$ cat config.mk
export PLATFORM = asap7
export DESIGN_NAME = launchpad_scanner
export DESIGN_NICKNAME = d
export VERILOG_FILES = /design/src/rtl/launchpad_pkg.sv /design/src/rtl/keypad_decode.sv /design/src/rtl/launchpad_scanner.sv
export SDC_FILE = /design/constraint.sdc
export NUM_CORES = 1
export LEC_CHECK = 0
export ABC_CLOCK_PERIOD_IN_PS = 830
export BUFFER_PORTS_ARGS = -buffer_cell BUFx2_ASAP7_75t_R
export CAP_MARGIN = 30
export CORE_ASPECT_RATIO = 0.9
export CORE_MARGIN = 0.75
export CORE_UTILIZATION = 41
export CORNER = TC
export DETAILED_ROUTE_END_ITERATION = 10
export GPL_TIMING_DRIVEN = 1
export PLACE_DENSITY = 0.58
export RECOVER_POWER = 100
export SLEW_MARGIN = 0
export SYNTH_ARGS = -nofsm -noshare
export SYNTH_HDL_FRONTEND = slang
export SYNTH_SLANG_ARGS = --single-unit
$ cat constraint.sdc
# times in ps, capacitances in fF
create_clock -name clk -period 830 [get_ports clk]
set_clock_uncertainty 20 [all_clocks]
set_input_delay 249 -clock clk [delete_from_list [all_inputs] [get_ports clk]]
set_output_delay 249 -clock clk [all_outputs]
set_load 5 [all_outputs]
$ cat src/rtl/launchpad_pkg.sv
// Shared types and helpers for the 4x4 launchpad keypad scanner.
package launchpad_pkg;

  localparam int unsigned NUM_ROWS = 4;
  localparam int unsigned NUM_COLS = 4;

  typedef enum logic [1:0] {IDLE, DEB_PRESS, PRESSED, DEB_RELEASE} state_e;
  typedef enum logic [1:0] {NONE, SINGLE, MULTI} scan_e;

  // Number of active-low (pressed) bits in one column sample.
  function automatic logic [2:0] count_low(input logic [NUM_ROWS-1:0] rows);
    count_low = '0;
    for (int unsigned i = 0; i < NUM_ROWS; i++) begin
      count_low = count_low + {2'b00, ~rows[i]};
    end
  endfunction

  // Index of the lowest-numbered low row bit.
  function automatic logic [1:0] first_low(input logic [NUM_ROWS-1:0] rows);
    first_low = '0;
    for (int unsigned i = NUM_ROWS; i > 0; i--) begin
      if (!rows[i-1]) first_low = 2'(i - 1);
    end
  endfunction

endpackage

$ cat src/rtl/keypad_decode.sv
// Grid position {y,x} to hex key code for the launchpad keypad.
module keypad_decode
  import launchpad_pkg::*;
(
  input  logic [3:0] i_yx,
  output logic [3:0] o_hex
);

  always_comb begin
    o_hex = 4'h0;
    unique case (i_yx)
      4'd0:  o_hex = 4'h1;
      4'd1:  o_hex = 4'h2;
      4'd2:  o_hex = 4'h3;
      4'd3:  o_hex = 4'hA;
      4'd4:  o_hex = 4'h4;
      4'd5:  o_hex = 4'h5;
      4'd6:  o_hex = 4'h6;
      4'd7:  o_hex = 4'hB;
      4'd8:  o_hex = 4'h7;
      4'd9:  o_hex = 4'h8;
      4'd10: o_hex = 4'h9;
      4'd11: o_hex = 4'hC;
      4'd12: o_hex = 4'h0;
      4'd13: o_hex = 4'hF;
      4'd14: o_hex = 4'hE;
      4'd15: o_hex = 4'hD;
      default: o_hex = 4'h0;
    endcase
  end

endmodule

$ cat src/rtl/launchpad_scanner.sv
// Column-scanning keypad controller: synchronizes rows, classifies each
// 4-column frame and debounces presses/releases into key events.
module launchpad_scanner
  import launchpad_pkg::*;
#(
  parameter int unsigned SCAN_DIV = 1000,
  parameter int unsigned DEBOUNCE = 4
) (
  input  logic       clk,
  input  logic       reset,
  output logic [3:0] col_drive,
  input  logic [3:0] row_in,
  output logic       key_valid,
  output logic [3:0] key_val,
  output logic       key_down
);

  localparam int unsigned DW = (SCAN_DIV > 1) ? $clog2(SCAN_DIV) : 1;
  localparam int unsigned CW = $clog2(DEBOUNCE + 1);

  logic [3:0]    r_sync1, r_sync2;
  logic [DW-1:0] r_dwell;
  logic [1:0]    r_col;
  logic [1:0]    r_nlow;
  logic [3:0]    r_pos;
  state_e        r_state;
  logic [CW-1:0] r_cnt;
  logic [3:0]    r_cand;
  logic          r_key_valid;
  logic [3:0]    r_key_val;
  logic          r_key_down;

  logic          w_sample, w_frame_end, w_cnt_done;
  logic [2:0]    w_col_low, w_total;
  logic [1:0]    w_base, w_nlow_nxt;
  logic [3:0]    w_pos_nxt, w_dec_in, w_dec_val;
  logic [CW-1:0] w_cnt_inc;
  scan_e         w_scan;

  always_comb begin
    col_drive        = '1;
    col_drive[r_col] = 1'b0;
  end

  assign key_valid = r_key_valid;
  assign key_val   = r_key_val;
  assign key_down  = r_key_down;

  assign w_sample    = (r_dwell == DW'(SCAN_DIV - 1));
  assign w_frame_end = w_sample && (r_col == 2'd3);

  // Frame accumulator: column 0 starts a fresh count, saturating at 2 (MULTI).
  assign w_col_low  = count_low(r_sync2);
  assign w_base     = (r_col == 2'd0) ? 2'd0 : r_nlow;
  assign w_total    = {1'b0, w_base} + w_col_low;
  assign w_nlow_nxt = (w_total >= 3'd2) ? 2'd2 : w_total[1:0];
  assign w_pos_nxt  = (w_base == 2'd0 && w_col_low == 3'd1) ?
                      {first_low(r_sync2), r_col} : r_pos;

  always_comb begin
    w_scan = MULTI;
    if (w_total == 3'd0)      w_scan = NONE;
    else if (w_total == 3'd1) w_scan = SINGLE;
  end

  assign w_cnt_inc  = r_cnt + 1'b1;
  assign w_cnt_done = (w_cnt_inc == CW'(DEBOUNCE));

  // In IDLE the candidate is being loaded this edge, so decode the new key
  // directly; in DEB_PRESS an accept only happens when it equals r_cand.
  assign w_dec_in = (r_state == IDLE) ? w_pos_nxt : r_cand;

  keypad_decode u_decode (
    .i_yx  (w_dec_in),
    .o_hex (w_dec_val)
  );

  always_ff @(posedge clk) begin
    if (reset) begin
      r_sync1     <= '1;
      r_sync2     <= '1;
      r_dwell     <= '0;
      r_col       <= '0;
      r_nlow      <= '0;
      r_pos       <= '0;
      r_state     <= IDLE;
      r_cnt       <= '0;
      r_cand      <= '0;
      r_key_valid <= 1'b0;
      r_key_val   <= '0;
      r_key_down  <= 1'b0;
    end else begin
      r_sync1     <= row_in;
      r_sync2     <= r_sync1;
      r_key_valid <= 1'b0;

      if (w_sample) begin
        r_dwell <= '0;
        r_col   <= r_col + 1'b1;
        r_nlow  <= w_nlow_nxt;
        r_pos   <= w_pos_nxt;
      end else begin
        r_dwell <= r_dwell + 1'b1;
      end

      if (w_frame_end) begin
        unique case (r_state)
          IDLE: begin
            if (w_scan == SINGLE) begin
              r_cand <= w_pos_nxt;
              if (DEBOUNCE == 1) begin
                r_key_val   <= w_dec_val;
                r_key_valid <= 1'b1;
                r_key_down  <= 1'b1;
                r_cnt       <= '0;
                r_state     <= PRESSED;
              end else begin
                r_cnt   <= CW'(1);
                r_state <= DEB_PRESS;
              end
            end
          end
          DEB_PRESS: begin
            if (w_scan == SINGLE) begin
              if (w_pos_nxt == r_cand) begin
                if (w_cnt_done) begin
                  r_key_val   <= w_dec_val;
                  r_key_valid <= 1'b1;
                  r_key_down  <= 1'b1;
                  r_cnt       <= '0;
                  r_state     <= PRESSED;
                end else begin
                  r_cnt <= w_cnt_inc;
                end
              end else begin
                r_cand <= w_pos_nxt;
                r_cnt  <= CW'(1);
              end
            end else begin
              r_cnt   <= '0;
              r_state <= IDLE;
            end
          end
          PRESSED: begin
            if (w_scan == NONE) begin
              if (DEBOUNCE == 1) begin
                r_key_down <= 1'b0;
                r_cnt      <= '0;
                r_state    <= IDLE;
              end else begin
                r_cnt   <= CW'(1);
                r_state <= DEB_RELEASE;
              end
            end
          end
          DEB_RELEASE: begin
            if (w_scan == NONE) begin
              if (w_cnt_done) begin
                r_key_down <= 1'b0;
                r_cnt      <= '0;
                r_state    <= IDLE;
              end else begin
                r_cnt <= w_cnt_inc;
              end
            end else begin
              r_cnt   <= '0;
              r_state <= PRESSED;
            end
          end
          default: r_state <= IDLE;
        endcase
      end
    end
  end

endmodule
# Word level (Yosys, flattened, before mapping)
# Memories as Yosys holds them, arrays and structs flattened. A register that Yosys moved wholly into a read port is not among the register bits.
# Index checks and enable logic that the tools add are counted.
# op_classes
addsub	7
n_lt_le_gt_ge	3
eq_ne	21
mux	38
n_bitwise	9
n_reduce_logical	17
# op_table
operator	n
2-bit two-way mux	15
4-bit two-way mux	5
3-bit two-way mux	6
2-bit != test (second input constant)	7
3-bit one-hot mux with 4 select lines	1
10-bit by 1-bit adder with 10-bit output (second input constant)	1
10-bit == test (second input constant)	1
5-bit AND reduction	2
3-bit != test (second input constant)	3
2-bit zero test	4
1-bit inverter	8
2-bit one-hot mux with 4 select lines	1
4-bit one-hot mux with 2 select lines	1
1-bit two-way mux	7
7-bit AND reduction	1
2-bit == test (second input constant)	3
3-bit by 1-bit == test with 1-bit output (second input constant)	2
6-bit AND reduction	1
5-bit OR reduction	1
2-bit by 1-bit == test with 1-bit output (second input constant)	2
4-bit == test	1
4-bit inverter	1
2-bit nonzero test	2
2-bit by 1-bit adder with 3-bit output	1
other kinds (16)	18
# totals
register_bits	37
mem_bits_ro	64
inputBits	6
elab_cells	107
memories	1
# mem_list
memory	words	word_bits	rd	rd_ports_with_merged_regs	write_ports	line_no	text
(name not given)	16	4	1	1	0	keypad_decode.sv:11	unique case (i_yx)

# Longest topological paths before layout
# Gate-level depths: netlist of the first run.
# logic_depth
word_depth	11
ltp_mapped	11
mapped_depth_nobuf	8

# Modules after synthesis
# Synthesis of the first run repeated with hierarchy kept, for this count alone.
# hier_totals
cells_unflattened	308
hier_area_um2	38.360
# by_module_without_submodules
module	instances	cells_each	area_each_um2
launchpad_scanner	1	292	36.814
keypad_decode	1	16	1.545

# Worst setup path after synthesis of the first run
# OpenSTA, ideal clock, no wires.
# synth_timing
kind	register to register
start	register r_sync2[2]
end	register r_cand[2]
t_arrival_ps	368.1
path_slack_ps	421.7
path_stages_with_launch	10
synth_period_minus_slack_ps	408.3
cell_sequence	DFFHQNx1 > OR3x1 > AO221x1 > BUFx6f > OR4x1 > OA211x2 > OA33x2 > AND3x2 > NOR2x1 > OA211x2
# synth_between
elab_chain_cells	10
elab_cells_between_ends	24
cone_classes	add/sub: 3; eq/ne: 7; mux: 10; bitwise: 1; reduce/logical: 3
# synth_lines
item	line_no	text
start: declaration	launchpad_scanner.sv:21	logic [3:0] r_sync1, r_sync2;
start signal: assignment	launchpad_scanner.sv:94	r_sync2 <= r_sync1;
1-bit inverter	launchpad_pkg.sv:14	count_low = count_low + {2'b00, ~rows[i]};
2-bit by 1-bit adder with 3-bit output	launchpad_pkg.sv:14	
3-bit by 1-bit adder with 3-bit output	launchpad_pkg.sv:14	
2-bit by 3-bit adder with 3-bit output	launchpad_scanner.sv:55	assign w_total = {1'b0, w_base} + w_col_low;
3-bit by 1-bit == test with 1-bit output	launchpad_scanner.sv:63	else if (w_total == 3'd1) w_scan = SINGLE;
2-bit two-way mux	launchpad_scanner.sv:63	
2-bit two-way mux	launchpad_scanner.sv:62	if (w_total == 3'd0) w_scan = NONE;
2-bit by 1-bit == test with 1-bit output	launchpad_scanner.sv:109, launchpad_scanner.sv:124	
2-bit != test (no source line) / 2-bit by 1-bit != test with 1-bit output (equally long branches)	--	
5-bit AND reduction (no source line)	--	
end signal: assignment	launchpad_scanner.sv:110	r_cand <= w_pos_nxt;
end signal: assignment	launchpad_scanner.sv:136	r_cand <= w_pos_nxt;
end: declaration	launchpad_scanner.sv:28	logic [3:0] r_cand;
# Parallel ways exist; a longest one is shown, timed or not. The select of a mux whose other input is x is not followed.
# A chain may end at the register's enable or synchronous reset.

# Worst setup path in the final report of the first run
# layout_timing
start	register r_col[1]
end	output col_drive[2]
# layout_between
elab_chain_cells	5
elab_cells_between_ends	6
cone_classes	order compare: 2; mux: 2; bitwise: 1; reduce/logical: 1
# layout_lines
item	line_no	text
start: declaration	launchpad_scanner.sv:23	logic [1:0] r_col;
start signal: assignment	launchpad_scanner.sv:99	r_col <= r_col + 1'b1;
2-bit by 3-bit less-than comparator with 1-bit output (not written as such) / 2-bit by 1-bit greater-or-equal comparator with 1-bit output (equally long branches)	launchpad_scanner.sv:42	col_drive[r_col] = 1'b0;
1-bit logical AND (not written as such)	launchpad_scanner.sv:42	
1-bit two-way mux (not written as such)	launchpad_scanner.sv:42	
1-bit demux with 2-bit select *	launchpad_scanner.sv:42	
4-bit inverter (no source line) *	--	
end: declaration	launchpad_scanner.sv:11	output logic [3:0] col_drive,
# Every way passes the cells marked *; elsewhere a longest branch is shown, timed or not.

==> results of run 1 <==
## worst paths after layout
check | start | endpoint | cells after the start
hold / removal | r_sync1[2]$_SDFF_PP1_ | r_sync2[2]$_SDFF_PP1_ | 1
setup reg to reg | r_col[0]$_SDFFE_PP0P_ | key_val[2]$_SDFFE_PP0P_ | 8
setup / recovery | r_col[1]$_SDFFE_PP0P_ | col_drive[2] | 3
hold reg to reg | r_sync1[2]$_SDFF_PP1_ | r_sync2[2]$_SDFF_PP1_ | 1
## registers in the layout, summed over array words and instances (netlist names), 3 cells and up
signal,cells
key_val,4
r_cand,4
r_cnt,3
r_dwell,10
r_pos,4
r_sync1,4
r_sync2,4
## routing by layer
layer	vias to the layer above	share of wire	GRT usage
M1	1031	-	-
M2	1360	0.42	0.153
M3	89	0.51	0.135
M4	16	0.052	0.0168
M5	0	0.017	0.0140
M6	0	0	0
M7	-	0	0
## Yosys cell counts, types with 5 or more instances
master,n
DFFHQNx1_ASAP7_75t_R,41
INVx1_ASAP7_75t_R,23
AND3x1_ASAP7_75t_R,22
NAND2x1_ASAP7_75t_R,20
OR3x1_ASAP7_75t_R,20
OR2x2_ASAP7_75t_R,17
OA211x2_ASAP7_75t_R,14
AND2x2_ASAP7_75t_R,13
AO21x1_ASAP7_75t_R,13
NOR2x1_ASAP7_75t_R,12
OA21x2_ASAP7_75t_R,12
BUFx2_ASAP7_75t_R,9
OAI21x1_ASAP7_75t_R,9
AOI21x1_ASAP7_75t_R,8
OR4x1_ASAP7_75t_R,6
AO221x1_ASAP7_75t_R,5
AO22x1_ASAP7_75t_R,5
## critical path: cells and delay by family (launching register included)
family                 cells  cell delay (ps)
DFF                        1               96
buffers and inverters      2               78
and+or+nand+nor            1               22
## area by class of cell
type / instances / area, um2
Tap cell: 64 / 1.87
Inverter: 23 / 1.01
Sequential cell: 41 / 12.0
Clock inverter: 1 / 0.0729
Timing Repair Buffer: 15 / 1.09
Clock buffer: 7 / 0.554
Multi-Input combinational cell: 207 / 21.9
Fill cell: 456 / 47.0
## logic make-up (layout without fill, tap and decap cells)
family,after synthesis,in the layout,synth area share
adders and majority gates,1,1,0.00363
AOI/OAI and AO/OA,79,79,0.270
xor gates and xnor gates,6,6,0.0266
DFF,41,41,0.331
buffers and inverters,37,46,0.0629
and+or+nand+nor,121,121,0.307
## power breakdown
group | internal [mW] | switching, mW
sequential | 0.0587 | 0.000893
combinational | 0.00871 | 0.0108
clock | 0.0100 | 0.0189
## through the flow
stage	total power, mW	area [um2]	std cells	util	setup slack [ps]
after global routing	0.111	38.4	358	0.450	296
final	0.108	38.4	358	0.450	310
after detailed placement	0.0820	37.9	350	0.443	332
after floorplan	0.0806	36.2	285	-	422
after CTS	0.109	38.5	358	0.451	308
after global placement	0.0820	37.9	350	0.443	333
==> Flow_metrics.wiki, run 1 <==
{| class="wikitable"
! Metric !! Value
|-
| Vias post-DR || 2,496
|-
| Starting density of the core || 0.424
|-
| Cell types occupying the most area after synthesis || DFFHQNx1_ASAP7_75t_R (33%), AND3x1_ASAP7_75t_R (5.3%), NAND2x1_ASAP7_75t_R (4.8%), OR3x1_ASAP7_75t_R (4.8%), OA211x2_ASAP7_75t_R (4.5%)
|-
| Outcome || finished clean
|-
| Via density per instance || 6.97
|-
| Starting DRC count in detailed routing || 101
|-
| Fraction of registers with async set or reset after synthesis || 0
|-
| CP Data Required Time || 561 ps
|-
| Crit Path Max Fanout || 10
|-
| Flip-flop and latch count after synthesis || 41
|-
| Clock tree root driver cell || BUFx2_ASAP7_75t_R
|-
| Number of cell rows || 32
|-
| Total length of routed M3 wires || 323 um
|-
| Number of global-route vias before repair || 2,315
|-
| CP peak stage delay || 96 ps
|-
| Type of origin of the critical path || flip-flop
|-
| Total I/O pin count || 16
|-
| Number of buffers created by CTS || 5
|-
| Critical-path cell with the highest stage delay || DFFHQNx1_ASAP7_75t_R
|-
| Peak Freq || 1.92 GHz
|-
| Count of nets after finishing || 299
|-
| Setup slack of the most critical reg-to-reg path || 318 ps
|-
| DP Wirelength || 484 um
|-
| Share of Yosys cell area claimed by the top area cell type || 0.331
|-
| Biggest area consumer among synthesized cells || DFFHQNx1_ASAP7_75t_R
|-
| Diode insertion count for antenna repair || 0
|-
| Die area || 119 um2
|-
| Post-CTS Setup Repair Bufs || 0
|-
| Most frequent standard cell in the layout excluding fill and tap cells || DFFHQNx1_ASAP7_75t_R
|-
| M4 Routed Length || 33 um
|-
| Vertical extent of the die || 10.4 um
|-
| Standby leakage power || 34.5 nW
|-
| Global-route total usage across every layer || 0.0660
|-
| Path class of the lowest-slack min-delay path || flip-flop to flip-flop
|-
| IO buf count || 15
|-
| Post-synthesis net count || 291
|-
| Number of setup violations in the final report || 0
|-
| Netlist area before placement || 36.2 um2
|-
| Worst Max-Slew Pin Slew || 183 ps
|-
| Count of final max-slew check failures || 0
|-
| Worst-skew pair later-pin latency || 55 ps
|-
| Critical Setup Path Class || flip-flop to output pin
|-
| Fraction of final layout cells sized beyond drive strength 1 || 0.316
|-
| Worst supply voltage drop on vdd || 0.000751 V
|-
| Number of iterations in the first detailed-routing pass || 3
|-
| Average wire per standard cell || 1.78 um
|-
| Final min period || 520 ps
|-
| RSZ-0062 raised after global routing || false
|-
| Hold Violations, Final || 0
|-
| M2 wire length || 271 um
|-
| Syn. warnings || 1
|-
| Placeable core area || 85.4 um2
|-
| Hold-fix buffers, CTS || 0
|-
| Number of H-tree levels || 2
|-
| Hold slack final || 24.8 ps
|-
| Total power divided by cell area || 2810 mW/mm2
|-
| Crit-path cells || INVx1 -> NAND2x1 -> BUFx2
|-
| Fraction of the yosys area taken by sequential cells || 0.331
|-
| Chip width || 11.4 um
|-
| Predominant post-synthesis flop cell || DFFHQNx1_ASAP7_75t_R
|-
| Remaining global-route overflow || 0
|-
| Count of mapped cells out of synthesis || 285
|-
| Antenna Violating Nets Remaining || 0
|-
| Clock buffer depth || 2
|-
| TritonCTS clock tree || built
|-
| Wire length of the first global-routing pass || 1.04 mm
|-
| Average footprint of a synthesized cell || 0.127 um2
|-
| Post-cts repair resize count || 0
|-
| CTS clock-pin slew for the worst setup and hold paths || 37 ps
|-
| Worst Setup End Kind || output pin
|-
| Pin count of the biggest net entering global routing || 29
|-
| Sink Count || 41
|-
| Routed WL || 639 um
|-
| Total negative slack || 0 ps
|-
| Data arrival time of the critical path || 251 ps
|-
| Max-Cap Viols || 0
|-
| Period utilisation layout || 0.627
|-
| Leading cell types in the layout, fill and taps excluded || DFFHQNx1_ASAP7_75t_R (41), INVx1_ASAP7_75t_R (23), AND3x1_ASAP7_75t_R (23)
|-
| Growth of design area from synthesis to finish || 6.21%
|-
| Post-synthesis cell type count || 38
|-
| # DRC || 0
|-
| Worst slew margin || 0.428
|-
| Global placement routability congestion || 0.559
|}
No activity file was read; power rests on OpenSTA's default activity.
==> run 2: changes to the inputs <==
--- a/config.mk
+++ b/config.mk
@@ -5,7 +5,8 @@
 export SDC_FILE = /design/constraint.sdc
 export NUM_CORES = 1
 export LEC_CHECK = 0
-export ABC_CLOCK_PERIOD_IN_PS = 830
+export ABC_AREA = 1
+export ABC_CLOCK_PERIOD_IN_PS = 500
 export BUFFER_PORTS_ARGS = -buffer_cell BUFx2_ASAP7_75t_R
 export CAP_MARGIN = 30
 export CORE_ASPECT_RATIO = 0.9
@@ -14,7 +15,7 @@
 export CORNER = TC
 export DETAILED_ROUTE_END_ITERATION = 10
 export GPL_TIMING_DRIVEN = 1
-export PLACE_DENSITY = 0.58
+export PLACE_DENSITY = 0.57
 export RECOVER_POWER = 100
 export SLEW_MARGIN = 0
 export SYNTH_ARGS = -nofsm -noshare
==> constraint.sdc (replaced) <==
# times in ps, capacitances in fF
create_clock -name clk -period 500 [get_ports clk]
set_clock_uncertainty 20 [all_clocks]
set_input_delay 150 -clock clk [delete_from_list [all_inputs] [get_ports clk]]
set_output_delay 150 -clock clk [all_outputs]
set_load 5 [all_outputs]
==> run 2 against run 1 <==
Against the previous run: critical path depth is 9 higher; global-route usage is 0.085 points higher; area after synthesis is 5.7% higher; hold slack worse by 2.9 ps; setup slack worse by 270 ps; die area is 4.9% higher; sequential cell count stayed put; register-to-register slack worse by 280 ps; via count is 0.76% higher; power is 71% higher; clock-buffer cell count stayed put; largest cell class unchanged; largest power group unchanged.
==> Flow_metrics.wiki, run 2 <==
{| class="wikitable"
! Metric !! Value
|-
| Worst setup margin || 40.2 ps
|-
| Max-Cap Viols || 0
|-
| Number of global-route vias before repair || 2,436
|-
| P_sw || 0.0575 mW
|-
| Diode insertion count for antenna repair || 0
|-
| Number of cells on the worst hold path || 1
|-
| Flip-flop and latch count after synthesis || 41
|-
| Count of mapped cells out of synthesis || 322
|-
| RSZ-0062 raised after global routing || false
|-
| Sequential cell fraction of total power || 0.534
|-
| # DRC || 0
|-
| FF/Latch Area || 12.0 um2
|-
| Worst Max-Slew Pin Slew || 106 ps
|-
| IO buf count || 15
|-
| Average wire per standard cell || 1.55 um
|-
| Clock buffer depth || 2
|-
| Clock share of power || 0.267
|-
| Commonest cells in the synthesized netlist || INVx1_ASAP7_75t_R (56), DFFHQNx1_ASAP7_75t_R (41), NAND2x1_ASAP7_75t_R (33), AOI21x1_ASAP7_75t_R (27), NOR2x1_ASAP7_75t_R (27)
|-
| Combined area of the multi-input logic cells || 22.9 um2
|-
| Type of origin of the critical path || flip-flop
|-
| Die area || 124 um2
|-
| Hold slack final || 21.9 ps
|-
| Number of buffers created by CTS || 5
|-
| Total negative slack || 0 ps
|-
| Pin count of the biggest net entering global routing || 17
|-
| Path class of the lowest-slack min-delay path || flip-flop to flip-flop
|-
| Biggest area consumer among synthesized cells || DFFHQNx1_ASAP7_75t_R
|-
| Leading cell types in the layout, fill and taps excluded || INVx1_ASAP7_75t_R (56), DFFHQNx1_ASAP7_75t_R (41), NAND2x1_ASAP7_75t_R (34)
|-
| Total length of routed M3 wires || 300 um
|-
| Max FFs per register || 10
|-
| Period utilisation layout || 0.920
|-
| Fraction of final layout cells sized beyond drive strength 1 || 0.204
|-
| Post-route core utilization || 0.455
|-
| Post-synthesis net count || 328
|-
| Global-route total usage across every layer || 0.0669
|-
| M4 Routed Length || 26 um
|-
| Sw frac || 0.312
|-
| Syn. warnings || 1
|-
| Cell with the most instances after synthesis || INVx1_ASAP7_75t_R
|-
| Worst-skew pair later-pin latency || 55 ps
|-
| Placed inst area || 40.7 um2
|-
| DP Wirelength || 502 um
|-
| Share of Yosys cell area claimed by the top area cell type || 0.313
|-
| Vertical extent of the die || 10.7 um
|-
| Sum of internal, switching and leakage power || 0.185 mW
|-
| Starting DRC count in detailed routing || 43
|-
| Post-CTS Setup Repair Bufs || 0
|-
| CTS clock-pin slew for the worst setup and hold paths || 39 ps
|-
| Vias post-DR || 2,515
|-
| Worst supply voltage drop on vdd || 0.00151 V
|-
| Filler cells || 517
|-
| Most flops, register || r_dwell
|-
| Post-synthesis cell type count || 29
|-
| Number of iterations in the first detailed-routing pass || 4
|-
| CP Data Required Time || 518 ps
|-
| Placed Cells || 397
|-
| Count of nets after finishing || 344
|-
| Cell types occupying the most area after synthesis || DFFHQNx1_ASAP7_75t_R (31%), AOI21x1_ASAP7_75t_R (8.2%), OAI21x1_ASAP7_75t_R (7.9%), NAND2x1_ASAP7_75t_R (7.6%), INVx1_ASAP7_75t_R (6.4%)
|-
| Total I/O pin count || 16
|-
| Post-cts repair resize count || 0
|-
| TritonCTS clock tree || built
|-
| Standby leakage power || 35.4 nW
|-
| Wire length of the first global-routing pass || 1.08 mm
|-
| Average footprint of a synthesized cell || 0.119 um2
|-
| Placeable core area || 90.5 um2
|-
| Data arrival time of the critical path || 478 ps
|-
| Routed WL || 629 um
|-
| Starting density of the core || 0.423
|-
| Chip width || 11.7 um
|-
| Worst slew margin || 0.670
|-
| Number of setup violations in the final report || 0
|-
| Predominant post-synthesis flop cell || DFFHQNx1_ASAP7_75t_R
|-
| Hold Violations, Final || 0
|-
| Non-filler instance count after layout || 405
|-
| Crit Path Max Fanout || 8
|-
| Outcome || finished clean
|-
| M2 wire length || 290 um
|-
| Power share of the combinational group || 0.198
|-
| Worst Setup End Kind || flip-flop
|-
| Clock tree root driver cell || BUFx2_ASAP7_75t_R
|-
| Netlist area before placement || 38.2 um2
|-
| Reg2Reg Depth || 12
|-
| Critical Setup Path Class || flip-flop to flip-flop
|-
| Final min period || 460 ps
|-
| Number of H-tree levels || 2
|-
| Post-route standard cell area excluding fillers || 41.2 um2
|-
| Via density per instance || 6.21
|-
| Internal Dissipation || 0.127 mW
|-
| Peak Freq || 2.17 GHz
|-
| Fraction of the yosys area taken by sequential cells || 0.313
|-
| Count of final max-slew check failures || 0
|-
| Sink Count || 41
|-
| Post-Place Setup Slack || 70.3 ps
|-
| Number of cell rows || 33
|-
| Growth of design area from synthesis to finish || 7.67%
|-
| Fraction of registers with async set or reset after synthesis || 0
|-
| Total power divided by cell area || 4480 mW/mm2
|-
| Global placement routability congestion || 0.567
|-
| Most frequent standard cell in the layout excluding fill and tap cells || INVx1_ASAP7_75t_R
|-
| Remaining global-route overflow || 0
|-
| Antenna Violating Nets Remaining || 0
|-
| Hold-fix buffers, CTS || 0
|}
run 2: logic make-up after synthesis:
logic type / Yosys count / share of synthesized area
AO/OA/AOI/OAI: 81 / 0.239
AND/OR/NAND/NOR: 128 / 0.336
adder cells (fa/ha/maj): 1 / 0.00343
flip-flops: 41 / 0.313
XOR/XNOR: 6 / 0.0259
buffers and inverters: 65 / 0.0831
run 2: power by group through the flow:
stage | logic [mW] | registers [mW] | clock network [mW]
3_5_place_dp | 0.0384 | 0.103 | 0
6_report | 0.0366 | 0.0986 | 0.0493
5_1_grt | 0.0388 | 0.0987 | 0.0536
2_1_floorplan | 0.0349 | 0.103 | 0
3_3_place_gp | 0.0381 | 0.103 | 0
4_1_cts | 0.0385 | 0.0986 | 0.0503
run 2: layer usage:
| metal | share of wire | vias up | GRT usage |
|---|---|---|---|
| M7 | 0 | - | 0 |
| M6 | 0 | 0 | 0 |
| M5 | 0.017 | 0 | 0.0137 |
| M4 | 0.041 | 14 | 0.0155 |
| M3 | 0.48 | 68 | 0.136 |
| M2 | 0.46 | 1365 | 0.157 |
| M1 | - | 1068 | - |
run 2: final timing paths:
check,startpoint,end,slack (ps)
setup reg to reg,r_sync2[1]$_SDFF_PP1_,r_cand[2]$_SDFFE_PP0P_,40
hold / removal,r_sync1[3]$_SDFF_PP1_,r_sync2[3]$_SDFF_PP1_,22
hold reg to reg,r_sync1[3]$_SDFF_PP1_,r_sync2[3]$_SDFF_PP1_,22
setup / recovery,r_sync2[1]$_SDFF_PP1_,r_cand[2]$_SDFFE_PP0P_,40
run 2: layout make-up:
cell class              instances  share of cell area
flip-flops and latches         41               0.290
well taps                      66              0.0468
multi-input cells             216               0.557
repair buffers                 16              0.0283
inverters                      58              0.0623
clock buffers                   7              0.0135
clock inverters                 1             0.00177
run 2: worst max-delay path: stages (launching register included):
cell and delay, ps:
DFFHQNx1_ASAP7_75t_R 79, XOR2x1_ASAP7_75t_R 38, XOR2x2_ASAP7_75t_R 42, AOI21x1_ASAP7_75t_R 39, NAND3x1_ASAP7_75t_R 44, AOI21x1_ASAP7_75t_R 24
NOR2x2_ASAP7_75t_R 13, NOR2x1_ASAP7_75t_R 18, NAND2x1_ASAP7_75t_R 38, NOR2x2_ASAP7_75t_R 32, NOR2x2_ASAP7_75t_R 24, NAND2x1_ASAP7_75t_R 13
AOI21x1_ASAP7_75t_R 13
